**config.mk**
```make
export PLATFORM = asap7
export DESIGN_NAME = poly_share_sched
export DESIGN_NICKNAME = d
export VERILOG_FILES = /design/src/rtl/farrow_pkg.sv /design/src/rtl/tag_fifo.sv /design/src/rtl/poly_share_sched.sv
export SDC_FILE = /design/constraint.sdc
export NUM_CORES = 1
export LEC_CHECK = 0
export ABC_AREA = 1
export BUFFER_PORTS_ARGS = -buffer_cell BUFx2_ASAP7_75t_R
export CELL_PAD_IN_SITES_DETAIL_PLACEMENT = 0
export CELL_PAD_IN_SITES_GLOBAL_PLACEMENT = 2
export CORE_MARGIN = 1
export CORE_UTILIZATION = 33
export CORNER = BC
export CTS_CLUSTER_SIZE = 14
export DETAILED_ROUTE_END_ITERATION = 12
export GPL_TIMING_DRIVEN = 0
export PLACE_DENSITY_LB_ADDON = 0.05
export SLEW_MARGIN = 5
export SYNTH_ARGS = -nofsm -noshare
export SYNTH_HDL_FRONTEND = slang
export SYNTH_HIERARCHICAL = 1
export SYNTH_MINIMUM_KEEP_SIZE = 0
export SYNTH_SLANG_ARGS = --single-unit
```
**constraint.sdc**
```tcl
# times in ps, capacitances in fF
create_clock -name clk -period 650 [get_ports clk]
set_input_delay 32.5 -clock clk [delete_from_list [all_inputs] [get_ports clk]]
set_output_delay 32.5 -clock clk [all_outputs]
set_load 0.5 [all_outputs]
```
**src/rtl/farrow_pkg.sv**
```systemverilog
// Shared definitions for the polynomial-evaluator share scheduler.
//  - word_t  : default sample/coefficient word
//  - state_t : scheduler sequencing state (flush after reset, then run)
//  - id_w    : width of a requester ID for a given requester count
//  - rr_pick : round-robin select over a request vector, starting after ptr
package farrow_pkg;

  localparam int PKG_BITS = 16;
  // rr_pick works on a fixed-width vector; requester counts up to this value.
  localparam int RR_MAX   = 32;

  typedef logic [PKG_BITS-1:0] word_t;

  typedef enum logic {
    ST_FLUSH = 1'b0,
    ST_RUN   = 1'b1
  } state_t;

  typedef struct packed {
    logic       found;
    logic [4:0] idx;
  } rr_pick_t;

  function automatic int id_w(input int m);
    return (m > 1) ? $clog2(m) : 1;
  endfunction

  // First set bit of vec[m-1:0] searching from ptr+1 upward, wrapping modulo m.
  // ptr < m is assumed, so ptr+k (k<=m) needs at most one wrap subtraction.
  function automatic rr_pick_t rr_pick(input logic [RR_MAX-1:0] vec,
                                       input logic [4:0]        ptr,
                                       input int                m);
    rr_pick_t   r;
    logic [5:0] s;
    r = '0;
    for (int k = 1; k <= RR_MAX; k++) begin
      if (k <= m) begin
        s = 6'(ptr) + 6'(k);
        if (s >= 6'(m)) s = s - 6'(m);
        if (!r.found && vec[s[4:0]]) begin
          r.found = 1'b1;
          r.idx   = s[4:0];
        end
      end
    end
    return r;
  endfunction

endpackage

```
**src/rtl/tag_fifo.sv**
```systemverilog
// Synchronous FIFO holding requester IDs of issues still in the evaluator.
// Depth need not be a power of two. Push and pop in the same cycle are
// legal at any fill level, including full (the head is read before the
// slot is overwritten). Push while full without pop and pop while empty
// are ignored.
// Ports:
//  clk, rstn  clock, synchronous active-low reset (empties the FIFO)
//  push, din  write din at tail
//  pop        drop head
//  full/empty occupancy flags
//  head       oldest entry
module tag_fifo #(
  parameter int DEPTH = 8,
  parameter int W     = 2
) (
  input  logic         clk,
  input  logic         rstn,
  input  logic         push,
  input  logic [W-1:0] din,
  input  logic         pop,
  output logic         full,
  output logic         empty,
  output logic [W-1:0] head
);

  localparam int PW = (DEPTH > 1) ? $clog2(DEPTH) : 1;
  localparam int CW = $clog2(DEPTH + 1);

  logic [W-1:0]  r_mem [DEPTH];
  logic [PW-1:0] r_rd;
  logic [PW-1:0] r_wr;
  logic [CW-1:0] r_cnt;
  logic          w_do_pop;
  logic          w_do_push;

  function automatic logic [PW-1:0] nxt(input logic [PW-1:0] p);
    return (p == PW'(DEPTH - 1)) ? '0 : p + PW'(1);
  endfunction

  assign empty     = (r_cnt == '0);
  assign full      = (r_cnt == CW'(DEPTH));
  assign head      = r_mem[r_rd];
  assign w_do_pop  = pop && !empty;
  assign w_do_push = push && (!full || w_do_pop);

  always_ff @(posedge clk) begin
    if (w_do_push) r_mem[r_wr] <= din;
  end

  always_ff @(posedge clk) begin
    if (!rstn) begin
      r_rd  <= '0;
      r_wr  <= '0;
      r_cnt <= '0;
    end else begin
      if (w_do_push) r_wr <= nxt(r_wr);
      if (w_do_pop)  r_rd <= nxt(r_rd);
      if (w_do_push && !w_do_pop)      r_cnt <= r_cnt + CW'(1);
      else if (w_do_pop && !w_do_push) r_cnt <= r_cnt - CW'(1);
    end
  end

endmodule

```
**src/rtl/poly_share_sched.sv**
```systemverilog
// Shares one fixed-latency polynomial evaluator between M requesters.
// Round-robin grant (combinational ack), registered issue of the winner's
// coef/x, requester ID tagged in a FIFO, result returned with its ID.
// After reset, a LATENCY-cycle flush discards results still in the
// evaluator from before the reset.
// Handshake: req is held by a requester until ack; ack is one-hot and
// accepts the request in that same cycle. Evaluator and response sides
// are strobes with no backpressure.
// Ports:
//  clk, rstn                      clock, synchronous active-low reset
//  req/req_coef/req_x             per-requester request and operands
//  ack                            one-hot grant
//  poly_in_valid/coef/xin         issue to evaluator
//  poly_out_valid/poly_yout       evaluator result
//  resp_valid/resp_id/resp_y      tagged result
//  busy                           flushing or results outstanding
//  err_underflow                  sticky: result with no outstanding issue
module poly_share_sched
  import farrow_pkg::*;
#(
  parameter int BITS    = PKG_BITS,
  parameter int N       = 3,
  parameter int M       = 4,
  parameter int LATENCY = 8,
  parameter int MAX_OUT = 8
) (
  input  logic                           clk,
  input  logic                           rstn,
  input  logic [M-1:0]                   req,
  input  logic [M-1:0][N-1:0][BITS-1:0]  req_coef,
  input  logic [M-1:0][BITS-1:0]         req_x,
  output logic [M-1:0]                   ack,
  output logic                           poly_in_valid,
  output logic [N-1:0][BITS-1:0]         poly_coef,
  output logic [BITS-1:0]                poly_xin,
  input  logic                           poly_out_valid,
  input  logic [BITS-1:0]                poly_yout,
  output logic                           resp_valid,
  output logic [id_w(M)-1:0]             resp_id,
  output logic [BITS-1:0]                resp_y,
  output logic                           busy,
  output logic                           err_underflow
);

  localparam int ID_W = id_w(M);
  localparam int CW   = $clog2(LATENCY + 1);

  state_t                  r_state;
  state_t                  w_state_nxt;
  logic [CW-1:0]           r_cnt;
  logic [CW-1:0]           w_cnt_nxt;
  logic [ID_W-1:0]         r_ptr;
  logic                    r_in_valid;
  logic [N-1:0][BITS-1:0]  r_coef;
  logic [BITS-1:0]         r_x;
  logic                    r_resp_valid;
  logic [ID_W-1:0]         r_resp_id;
  logic [BITS-1:0]         r_resp_y;
  logic                    r_err;

  logic                    w_flush;
  logic                    w_pop;
  logic                    w_underflow;
  logic                    w_room;
  logic [M-1:0]            w_elig;
  logic [RR_MAX-1:0]       w_elig_ext;
  logic [4:0]              w_ptr_ext;
  rr_pick_t                w_pick;
  logic [M-1:0]            w_ack;
  logic                    w_grant;
  logic [ID_W-1:0]         w_win;
  logic                    w_full;
  logic                    w_empty;
  logic [ID_W-1:0]         w_head;

  // Flush sequencing: the counter is loaded with LATENCY on reset and the
  // FSM leaves FLUSH once the counter has run down to zero.
  always_comb begin
    w_state_nxt = r_state;
    w_cnt_nxt   = r_cnt;
    case (r_state)
      ST_FLUSH: begin
        if (r_cnt != '0)       w_cnt_nxt   = r_cnt - CW'(1);
        if (r_cnt <= CW'(1))   w_state_nxt = ST_RUN;
      end
      default: ;
    endcase
  end

  always_ff @(posedge clk) begin
    if (!rstn) begin
      r_state <= ST_FLUSH;
      r_cnt   <= CW'(LATENCY);
    end else begin
      r_state <= w_state_nxt;
      r_cnt   <= w_cnt_nxt;
    end
  end

  assign w_flush = (r_state == ST_FLUSH);

  // A result only pops when a tag is present; a result with no tag is the
  // underflow error and leaves the FIFO untouched.
  assign w_pop       = poly_out_valid && !w_flush && !w_empty;
  assign w_underflow = poly_out_valid && !w_flush &&  w_empty;

  // FIFO occupancy is the outstanding-issue count, so "full" means
  // MAX_OUT in flight; a pop in the same cycle frees the slot.
  assign w_room = !w_full || w_pop;

  always_comb begin
    w_elig                = req & {M{!w_flush && w_room}};
    w_elig_ext            = '0;
    w_elig_ext[M-1:0]     = w_elig;
    w_ptr_ext             = '0;
    w_ptr_ext[ID_W-1:0]   = r_ptr;
    w_pick                = rr_pick(w_elig_ext, w_ptr_ext, M);
    w_grant               = w_pick.found;
    w_win                 = w_pick.idx[ID_W-1:0];
    w_ack                 = '0;
    for (int i = 0; i < M; i++) begin
      w_ack[i] = w_pick.found && (w_pick.idx == 5'(i));
    end
  end

  always_ff @(posedge clk) begin
    if (!rstn) begin
      r_ptr        <= ID_W'(M - 1);
      r_in_valid   <= 1'b0;
      r_coef       <= '0;
      r_x          <= '0;
      r_resp_valid <= 1'b0;
      r_resp_id    <= '0;
      r_resp_y     <= '0;
      r_err        <= 1'b0;
    end else begin
      r_in_valid <= w_grant;
      if (w_grant) begin
        r_ptr  <= w_win;
        r_coef <= req_coef[w_win];
        r_x    <= req_x[w_win];
      end
      r_resp_valid <= w_pop;
      if (w_pop) begin
        r_resp_id <= w_head;
        r_resp_y  <= poly_yout;
      end
      if (w_underflow) r_err <= 1'b1;
    end
  end

  tag_fifo #(
    .DEPTH (MAX_OUT),
    .W     (ID_W)
  ) u_tag_fifo (
    .clk   (clk),
    .rstn  (rstn),
    .push  (w_grant),
    .din   (w_win),
    .pop   (w_pop),
    .full  (w_full),
    .empty (w_empty),
    .head  (w_head)
  );

  assign ack           = w_ack;
  assign poly_in_valid = r_in_valid;
  assign poly_coef     = r_coef;
  assign poly_xin      = r_x;
  assign resp_valid    = r_resp_valid;
  assign resp_id       = r_resp_id;
  assign resp_y        = r_resp_y;
  assign busy          = w_flush || !w_empty;
  assign err_underflow = r_err;

endmodule

```
==> impl_metrics.py, run 1 <==
metrics = {
    "critical_path": {
        "crit_type": "reg -> out",
        "critical_path.max_fanout": 14,
        "worstPathArrival_ps": 394,
        "end_kind": "primary output",
        "cp.required_ps": 618,
        "startpoint_type": "flip-flop",
    },
    "yosys": {
        "synth_xor_area_share_pct": 0.126,
        "synthDominantCellAreaShare_pct": 27.6,
        "synth-async-reset-ratio_pct": 0,
        "ys_seq_elements": 121,
        "synth_fa_ha_area_share_pct": 0.160,
        "synth_comb_area_leader": "compound AO/OA/AOI/OAI gates",
        "syn_nets": 1402,
        "synth_cell_type_count": 27,
        "synthFlopType": "DFFHQNx1",
        "yosys.area_share.simple_pct": 29.2,
        "syn_inst": 1122,
        "syn-mean-instance-area_um2": 0.114,
        "synth_top_area_cell": "DFFHQNx1",
        "yosys_warnings": 33,
        "synth-compound-area-share_pct": 33.4,
        "syn_area_um2": 128,
        "seq_area_frac_synth_pct": 27.6,
        "synth_area_leaders": "DFFHQNx1, AND2x2, OAI21x1",
    },
    "timing": {
        "hold_ws_ps": 7.54,
        "relSlewSlack_pct": 81.3,
        "tns_ps": 0,
        "fmax_mhz": 2350,
        "tightestPinTransition_ps": 59.8,
        "slew_viol_final": 0,
        "min_period_over_period_pct": 65.6,
        "rsz0062_at_grt": "false",
        "fin_skew_ps": 3.27,
        "finalSetupViolCount": 0,
        "hold_viol_final": 0,
        "period_minus_slack_ps": 426,
    },
    "route": {
        "firstDrtPassIters": 4,
        "num_vias": 11431,
        "ant_nets": 0,
        "wl_per_cell_um": 2.12,
        "drc": 0,
        "first_iter_violations": 61,
        "wl_um": 4020,
        "avgViaCountPerCell": 6.04,
    },
    "cts": {
        "cts.reportedPaths.clkPinSlew_ps": 11,
        "clk_latency_ps": 63,
        "cts.sinks": 121,
        "ctsHoldBuffers": 231,
        "cts_setup_buffers": 0,
        "htreeDepth": 4,
        "root_buffer": "BUFx4",
        "clk_path_buf_depth": 2,
        "cts_made_buffers": 17,
        "ctsResizeCount": 0,
        "cts_tree": "done",
    },
    "floorplan": {
        "rows": 72,
        "die_height_um": 21.7,
        "core_um2": 381,
        "io_pins": 369,
        "fp.dieW_um": 21.7,
        "initial_core_util_pct": 33.5,
        "die_area_um2": 469,
    },
    "grt": {
        "grt_use_total_pct": 10.5,
        "grt_pass1_wl_um": 6120,
        "grt_max_degree": 17,
        "grt-ovfl-total": 0,
        "grt_pass1_vias": 11334,
    },
    "final_layout": {
        "fin_cells": 1893,
        "fin_util_pct": 47.5,
        "syn2layout_area_growth_pct": 41.7,
        "nets": 2019,
        "fill_cells": 2275,
        "drive_gt1_share_pct": 56.0,
        "antenna_cells": 0,
    },
    "worst_hold_path": {
        "holdCritPathClass": "in -> reg",
    },
    "placed_design": {
        "dpl.hpwl_um": 3170,
        "dp_cells": 1633,
        "place_congestion": 0.557,
        "placement.io_buffers": 367,
    },
    "run_status": {
        "status": "complete, no violations",
    },
    "run": {
        "drv_cap": 0,
    },
}
## flip-flops by register name, summed over array words and instances, names as in the netlist, 2 cells and up, named ones only
signal and count:
r_ptr 2, poly_xin 16, resp_y 16, u_tag_fifo/r_mem 16, resp_id 2, poly_coef 48
u_tag_fifo/r_wr 3, u_tag_fifo/r_rd 3, r_cnt 4, u_tag_fifo/r_cnt 4
## synth_stat cells (2+ instances only)
master / instances
DFFHQNx1: 121
NOR2x1: 22
INVx1: 123
NAND2x1: 163
NAND2x2: 2
AND3x1: 7
BUFx2: 46
OA21x2: 52
OAI21x1: 149
BUFx3: 18
OR2x2: 2
BUFx4f: 6
AND2x2: 211
AOI21x1: 145
BUFx12f: 3
INVx2: 3
NOR2x2: 5
AO21x1: 35
## metal layers
metal,GRT usage [%],wire [µm],part of all wire (%)
M2,22.7,1590,39
M3,19.2,1770,44
M4,5.35,417,10
M5,4.21,241,6.0
M6,0,0,0
M7,0,0,0
## worst max-delay path, stage by stage, from the launching register on
cell and delay (ps):
DFFHQNx1 52, AND2x2 25, AND2x2 22, INVx1 12, AOI21x1 18, OAI21x1 17, AOI21x1 11, NOR2x1 24
NOR2x1 18, NAND2x1 12, AOI21x1 12, OR2x2 20, BUFx4f 16, BUFx3 27, AND2x2 23, BUFx2 13
## logic make-up after synthesis
kind of cell,Yosys count
buffers and inverters,200
AND/OR/NAND/NOR,418
adder cells (fa/ha/maj),1
flip-flops,121
XOR/XNOR,1
AO/OA/AOI/OAI,381
## layout make-up
cell class	instances	area, µm²	share of cell area (%)
buffer	74	6.56	3.63
clock inverter	4	0.292	0.161
timing repair buffer	598	43.6	24.1
clock buffer	25	5.13	2.84
inverter	126	5.55	3.07
tap	144	4.20	2.32
multi-input combinational	801	80.2	44.4
sequential	121	35.3	19.5
## stage by stage
step | cell area (µm²) | setup slack [ps]
2_1_floorplan | 128 | 287
3_3_place_gp | 159 | 251
3_5_place_dp | 159 | 249
4_1_cts | 181 | 220
5_1_grt | 181 | 202
6_report | 181 | 224
## worst paths after layout
kind	from	to	slack, ps	depth (start not counted)
worst max register to register	u_tag_fifo/r_cnt[0]$_SDFFE_PN0P_	u_tag_fifo/r_cnt[2]$_SDFFE_PN0P_	255	18
worst min-delay path	poly_yout[7]	resp_y[7]$_SDFFE_PN0P_	8	4
worst max-delay path	u_tag_fifo/r_cnt[0]$_SDFFE_PN0P_	ack[3]	224	15
worst min register to register	r_cnt[3]$_SDFFE_PN1P_	r_cnt[3]$_SDFFE_PN1P_	43	2
## layout by cell type (no fill, tap or decap), types with 3 or more instances in the layout
master      n
BUFx12f     3
NOR2x1     22
OAI21x1   149
BUFx2     645
NOR2x2      5
BUFx4f      9
NAND2x1   163
AND2x2    211
INVx1     123
INVx2       3
AOI21x1   145
DFFHQNx1  121
AO21x1     35
INVx3       4
BUFx3      18
BUFx10     16
OA21x2     52
AND3x1      7
Power of run 1 is not shown: default switching activity piles up to over one toggle a cycle in this logic, so the estimate is an artifact.
==> run 2, diff against run 1 <==
--- a/config.mk
+++ b/config.mk
@@ -10,7 +10,7 @@
 export CELL_PAD_IN_SITES_DETAIL_PLACEMENT = 0
 export CELL_PAD_IN_SITES_GLOBAL_PLACEMENT = 2
 export CORE_MARGIN = 1
-export CORE_UTILIZATION = 33
+export CORE_UTILIZATION = 30
 export CORNER = BC
 export CTS_CLUSTER_SIZE = 14
 export DETAILED_ROUTE_END_ITERATION = 12
==> constraint.sdc (replaced) <==
# times in ps, capacitances in fF
create_clock -name clk -period 410 [get_ports clk]
set_input_delay 20.5 -clock clk [delete_from_list [all_inputs] [get_ports clk]]
set_output_delay 20.5 -clock clk [all_outputs]
set_load 0.5 [all_outputs]
==> run 2 against run 1 <==
Against the previous run:
- non-clock buffer count is 273 higher
- utilization increased by 0.48 points
- final cell count rose by 15%
- worst hold slack worse by 0.90 ps
- clock-buffer cell count unchanged
- critical path depth down 2
- worst setup slack worse by 200 ps
- register-to-register slack got worse by 220 ps
==> impl_metrics.py, run 2 (same netlist as run 1, synthesis figures left out) <==
metrics = {
    "route": {
        "wl_um": 4350,
        "avgViaCountPerCell": 5.77,
        "firstDrtPassIters": 3,
        "num_vias": 12567,
        "ant_nets": 0,
        "drc": 0,
        "wl_per_cell_um": 2.00,
        "first_iter_violations": 102,
    },
    "final_layout": {
        "nets": 2292,
        "final_common_cell": "BUFx2",
        "drive_gt1_share_pct": 62.1,
        "antenna_cells": 0,
        "largest_reg_flops": 48,
        "most-common-layout-cells": "BUFx2, AND2x2, NAND2x1, OAI21x1, AOI21x1",
        "syn2layout_area_growth_pct": 58.6,
    },
    "floorplan": {
        "core_um2": 422,
        "io_pins": 369,
        "fp.dieW_um": 22.6,
        "die_height_um": 22.6,
        "rows": 76,
        "initial_core_util_pct": 30.2,
        "die_area_um2": 512,
    },
    "cts": {
        "clk_latency_ps": 64,
        "root_buffer": "BUFx4",
        "cts_made_buffers": 17,
        "cts.reportedPaths.clkPinSlew_ps": 12,
        "cts_tree": "done",
        "cts.sinks": 121,
        "htreeDepth": 4,
        "clk_path_buf_depth": 2,
    },
    "grt": {
        "grt_max_degree": 20,
        "grt_pass1_wl_um": 6390,
        "grt_pass1_vias": 12119,
        "grt-ovfl-total": 0,
        "grt_use_total_pct": 10.1,
    },
    "critical_path": {
        "crit_type": "reg -> out",
        "rr_startpoint": "u_tag_fifo/r_cnt[1]$_SDFFE_PN0P_",
        "critPathLaunch": "u_tag_fifo/r_cnt[1]$_SDFFE_PN0P_",
        "startpoint_type": "flip-flop",
        "worstPathArrival_ps": 370,
        "crit_top_cell": "AND2x2",
        "rrSetupSlack_ps": 36,
        "r2r_end": "u_tag_fifo/r_cnt[2]$_SDFFE_PN0P_",
        "critical_path.max_fanout": 10,
        "cp.required_ps": 390,
        "slowest_stage": "DFFHQNx2",
        "crit_path_max_incr_delay_ps": 48,
        "rr_worst_depth": 20,
        "endpoint": "ack[2]",
        "end_kind": "primary output",
        "crit_chain": "AND2x2, AND2x2, INVx1, AOI21x1, OAI21x1, AOI21x1, NOR2x2, AND2x2, OAI21x1, BUFx3, BUFx2, AND2x2, BUFx2",
    },
    "timing": {
        "period_minus_slack_ps": 390,
        "fin_skew_ps": 3.80,
        "hold_ws_ps": 6.64,
        "fmax_mhz": 2560,
        "slew_viol_final": 0,
        "tns_ps": 0,
        "min_period_over_period_pct": 95.1,
        "finalSetupViolCount": 0,
        "relSlewSlack_pct": 79.7,
        "fin_ws_ps": 20.0,
        "hold_viol_final": 0,
        "rsz0062_at_grt": "false",
        "tightestPinTransition_ps": 64.9,
    },
    "placed_design": {
        "dpl_worst_slack_ps": 9.66,
        "placement.io_buffers": 367,
        "dpl.hpwl_um": 3300,
        "place_congestion": 0.579,
    },
    "worst_hold_path": {
        "holdCritPathClass": "in -> reg",
    },
    "run": {
        "drv_cap": 0,
    },
    "run_status": {
        "status": "complete, no violations",
    },
}
run 2: stage by stage:
| stage | instances | utilization [%] | area [µm²] |
|---|---|---|---|
| 6_report | 2177 | 47.9 | 202 |
| 3_3_place_gp | 1641 | 37.6 | 159 |
| 4_1_cts | 2010 | 45.0 | 190 |
| 3_5_place_dp | 1641 | 37.6 | 159 |
| 5_1_grt | 2177 | 47.9 | 202 |
| 2_1_floorplan | 1122 | - | 128 |
run 2: critical path, delay by kind of cell, from the launching register on:
family / cells / cell delay (ps)
AND/OR/NAND/NOR: 5 / 99
buffers and inverters: 4 / 80
AO/OA/AOI/OAI: 4 / 69
flip-flops: 1 / 48
run 2: routing by layer:
layer,track usage [%],routed length (µm)
M7,0,0
M6,0,0
M5,4.01,242
M4,5.74,473
M3,18.8,1930
M2,21.5,1700
run 2: cell type report:
cell class	count	area, µm²
multi-input cells	801	80.3
fillers	2615	220
well taps	152	4.43
clock inverters	7	0.889
clock buffers	25	5.82
flip-flops and latches	121	35.3
plain buffers	72	6.39
inverters	126	5.55
repair buffers	873	63.7
run 2: worst min-delay path by stage:
stage | cells after the start | to | slack [ps] | start
2_1_floorplan | 1 | resp_y[0]$_SDFFE_PN0P_ | 26 | poly_yout[0]
3_3_place_gp | 2 | resp_y[10]$_SDFFE_PN0P_ | 38 | poly_yout[10]
3_5_place_dp | 2 | resp_y[10]$_SDFFE_PN0P_ | 38 | poly_yout[10]
4_1_cts | 5 | poly_coef[23]$_SDFFE_PN0P_ | -20 | req_coef[167]
5_1_grt | 5 | resp_y[9]$_SDFFE_PN0P_ | 1 | poly_yout[9]
6_report | 5 | resp_y[9]$_SDFFE_PN0P_ | 7 | poly_yout[9]
run 2: repair_timing:
action,CTS,global route
hold endpoints to repair,94,65
setup buffers,1,4
hold buffers,337,164
setup endpoints to repair,3,5
resized for setup,3,2
Power of run 2 is left out for the same reason.
==> run 3, diff against run 2 <==
--- a/config.mk
+++ b/config.mk
@@ -6,14 +6,14 @@
 export NUM_CORES = 1
 export LEC_CHECK = 0
 export ABC_AREA = 1
-export BUFFER_PORTS_ARGS = -buffer_cell BUFx2_ASAP7_75t_R
 export CELL_PAD_IN_SITES_DETAIL_PLACEMENT = 0
 export CELL_PAD_IN_SITES_GLOBAL_PLACEMENT = 2
 export CORE_MARGIN = 1
-export CORE_UTILIZATION = 30
+export CORE_UTILIZATION = 35
 export CORNER = BC
 export CTS_CLUSTER_SIZE = 14
 export DETAILED_ROUTE_END_ITERATION = 12
+export DONT_BUFFER_PORTS = 1
 export GPL_TIMING_DRIVEN = 0
 export PLACE_DENSITY_LB_ADDON = 0.05
 export SLEW_MARGIN = 5
==> run 3 against run 2 <==
Against the previous run:
- the run now ends with negative hold slack unresolved
- utilization grew 2.3 points
- register-to-register slack lost 12 ps
- wire length shrank 8.9%
- critical path type unchanged
- first-iteration DRC count grew 22%
- global-route usage grew 0.15 points
- sequential share of layout area grew 2.1 points
- die area shrank 13%
- clock skew shrank 0.31 ps
- via count shrank 7.0%
- worst hold slack lost 21 ps
- flip-flop and latch count is the same
- non-clock buffer count shrank 289
==> impl_metrics.py, run 3 (same netlist as run 1, synthesis figures left out) <==
metrics = {
    "run_status": {
        "status": "finished with violations",
        "violations": "negative hold slack",
    },
    "cts": {
        "root_buffer": "BUFx4",
        "cts_tree": "done",
        "cts.sinks": 121,
        "cts_made_buffers": 17,
        "clk_latency_ps": 64,
        "htreeDepth": 4,
        "clk_path_buf_depth": 2,
        "cts.reportedPaths.clkPinSlew_ps": 12,
    },
    "timing": {
        "tightestPinTransition_ps": 62.9,
        "slew_viol_final": 0,
        "relSlewSlack_pct": 80.3,
        "rsz0062_at_grt": "true",
        "hold_viol_final": 17,
        "hold_ws_ps": -13.9,
        "finalSetupViolCount": 0,
        "min_period_over_period_pct": 96.2,
        "period_minus_slack_ps": 394,
        "tns_ps": 0,
        "fmax_mhz": 2540,
        "fin_skew_ps": 3.49,
    },
    "route": {
        "firstDrtPassIters": 4,
        "wl_um": 3960,
        "ant_nets": 0,
        "dr_wl_m3_um": 1720,
        "first_iter_violations": 124,
        "drc": 0,
        "wl_per_cell_um": 2.11,
        "avgViaCountPerCell": 6.23,
        "num_vias": 11686,
        "m2_length_um": 1460,
        "wl_m4_um": 516,
    },
    "final_layout": {
        "drive_gt1_share_pct": 55.8,
        "final_common_cell": "BUFx2",
        "nets": 2003,
        "most-common-layout-cells": "BUFx2, AND2x2, NAND2x1, OAI21x1, AOI21x1",
        "antenna_cells": 0,
        "syn2layout_area_growth_pct": 41.8,
        "largest_reg_flops": 48,
        "fill_cells": 2137,
    },
    "floorplan": {
        "io_pins": 369,
        "rows": 70,
        "fp.dieW_um": 21.1,
        "die_height_um": 21.1,
        "initial_core_util_pct": 35.4,
        "die_area_um2": 445,
        "core_um2": 360,
    },
    "grt": {
        "grt_use_m3_pct": 18.1,
        "grt_use_total_pct": 10.3,
        "grt_pass1_vias": 10244,
        "busiest_layer": "M2",
        "use_m4_pct": 6.94,
        "grt_pass1_wl_um": 5670,
        "grt_use_m2_pct": 21.2,
        "grt-ovfl-total": 0,
        "grt_max_degree": 17,
    },
    "critical_path": {
        "startpoint_type": "flip-flop",
        "rr_worst_depth": 20,
        "end_kind": "primary output",
        "cp.required_ps": 390,
        "rr_startpoint": "u_tag_fifo/r_cnt[0]$_SDFFE_PN0P_",
        "critPathLaunch": "u_tag_fifo/r_cnt[1]$_SDFFE_PN0P_",
        "critical_path.max_fanout": 14,
        "crit_type": "reg -> out",
        "worstPathArrival_ps": 374,
    },
    "worst_hold_path": {
        "min_path_cells": 4,
        "hold_start": "req_coef[138]",
        "holdCritPathClass": "in -> reg",
    },
    "placed_design": {
        "dpl.hpwl_um": 2910,
        "placement.io_buffers": 0,
        "place_congestion": 0.570,
    },
    "run": {
        "drv_cap": 0,
    },
}
[run 3: changes by cell type in the layout (fill, tap and decap cells not counted), sizes merged]
cell and change:
BUF -289
[run 3: layer usage]
layer	vias up	share of wire, %
M1	4771	-
M2	6006	37
M3	668	43
M4	229	13
M5	6	6.7
M6	6	0
M7	-	0
[run 3: path summary, 6_finish.rpt]
| path | slack [ps] | endpoint |
|---|---|---|
| setup / recovery | 16 | ack[2] |
| setup reg to reg | 24 | poly_xin[12]$_SDFFE_PN0P_ |
| hold / removal | -14 | poly_coef[42]$_SDFFE_PN0P_ |
| hold reg to reg | 43 | r_cnt[3]$_SDFFE_PN1P_ |
[run 3: area by class of cell]
type	count	area (µm²)	area share [%]
multi-input combinational	801	80.3	44.4
timing repair buffer	583	42.5	23.5
sequential	121	35.3	19.5
buffer	73	6.44	3.56
clock buffer	25	5.82	3.22
inverter	126	5.55	3.07
tap	140	4.08	2.26
clock inverter	7	0.889	0.492
[run 3: through the flow]
step	utilization, %	area (µm²)	hold WS [ps]	instances	worst slack (ps)
6_report	50.2	181	-13.9	1876	15.7
5_1_grt	50.2	181	-17.4	1876	-5.32
4_1_cts	43.8	158	-31.3	1558	1.01
3_5_place_dp	36.6	132	26.2	1262	10.8
3_3_place_gp	36.6	132	26.2	1262	10.3
2_1_floorplan	-	128	26.1	1122	47.5
[run 3: worst max-delay path, stage by stage (launching register included)]
cell and delay [ps]:
DFFHQNx2 50, AND2x2 23, AND2x2 22, INVx1 13
AOI21x1 18, OAI21x1 17, AOI21x1 14, NOR2x2 16
INVx1 10, NAND2x1 14, NOR2x1 15, OR2x2 20
BUFx4f 16, BUFx3 23, AND2x2 25
[run 3: what timing repair did]
action,in CTS,in global routing
hold buffers,264,316
gates resized for setup,0,3
setup buffers,0,3
hold endpoints to repair,99,80
endpoints found under the setup margin,0,5
Power of run 3 is left out for the same reason.
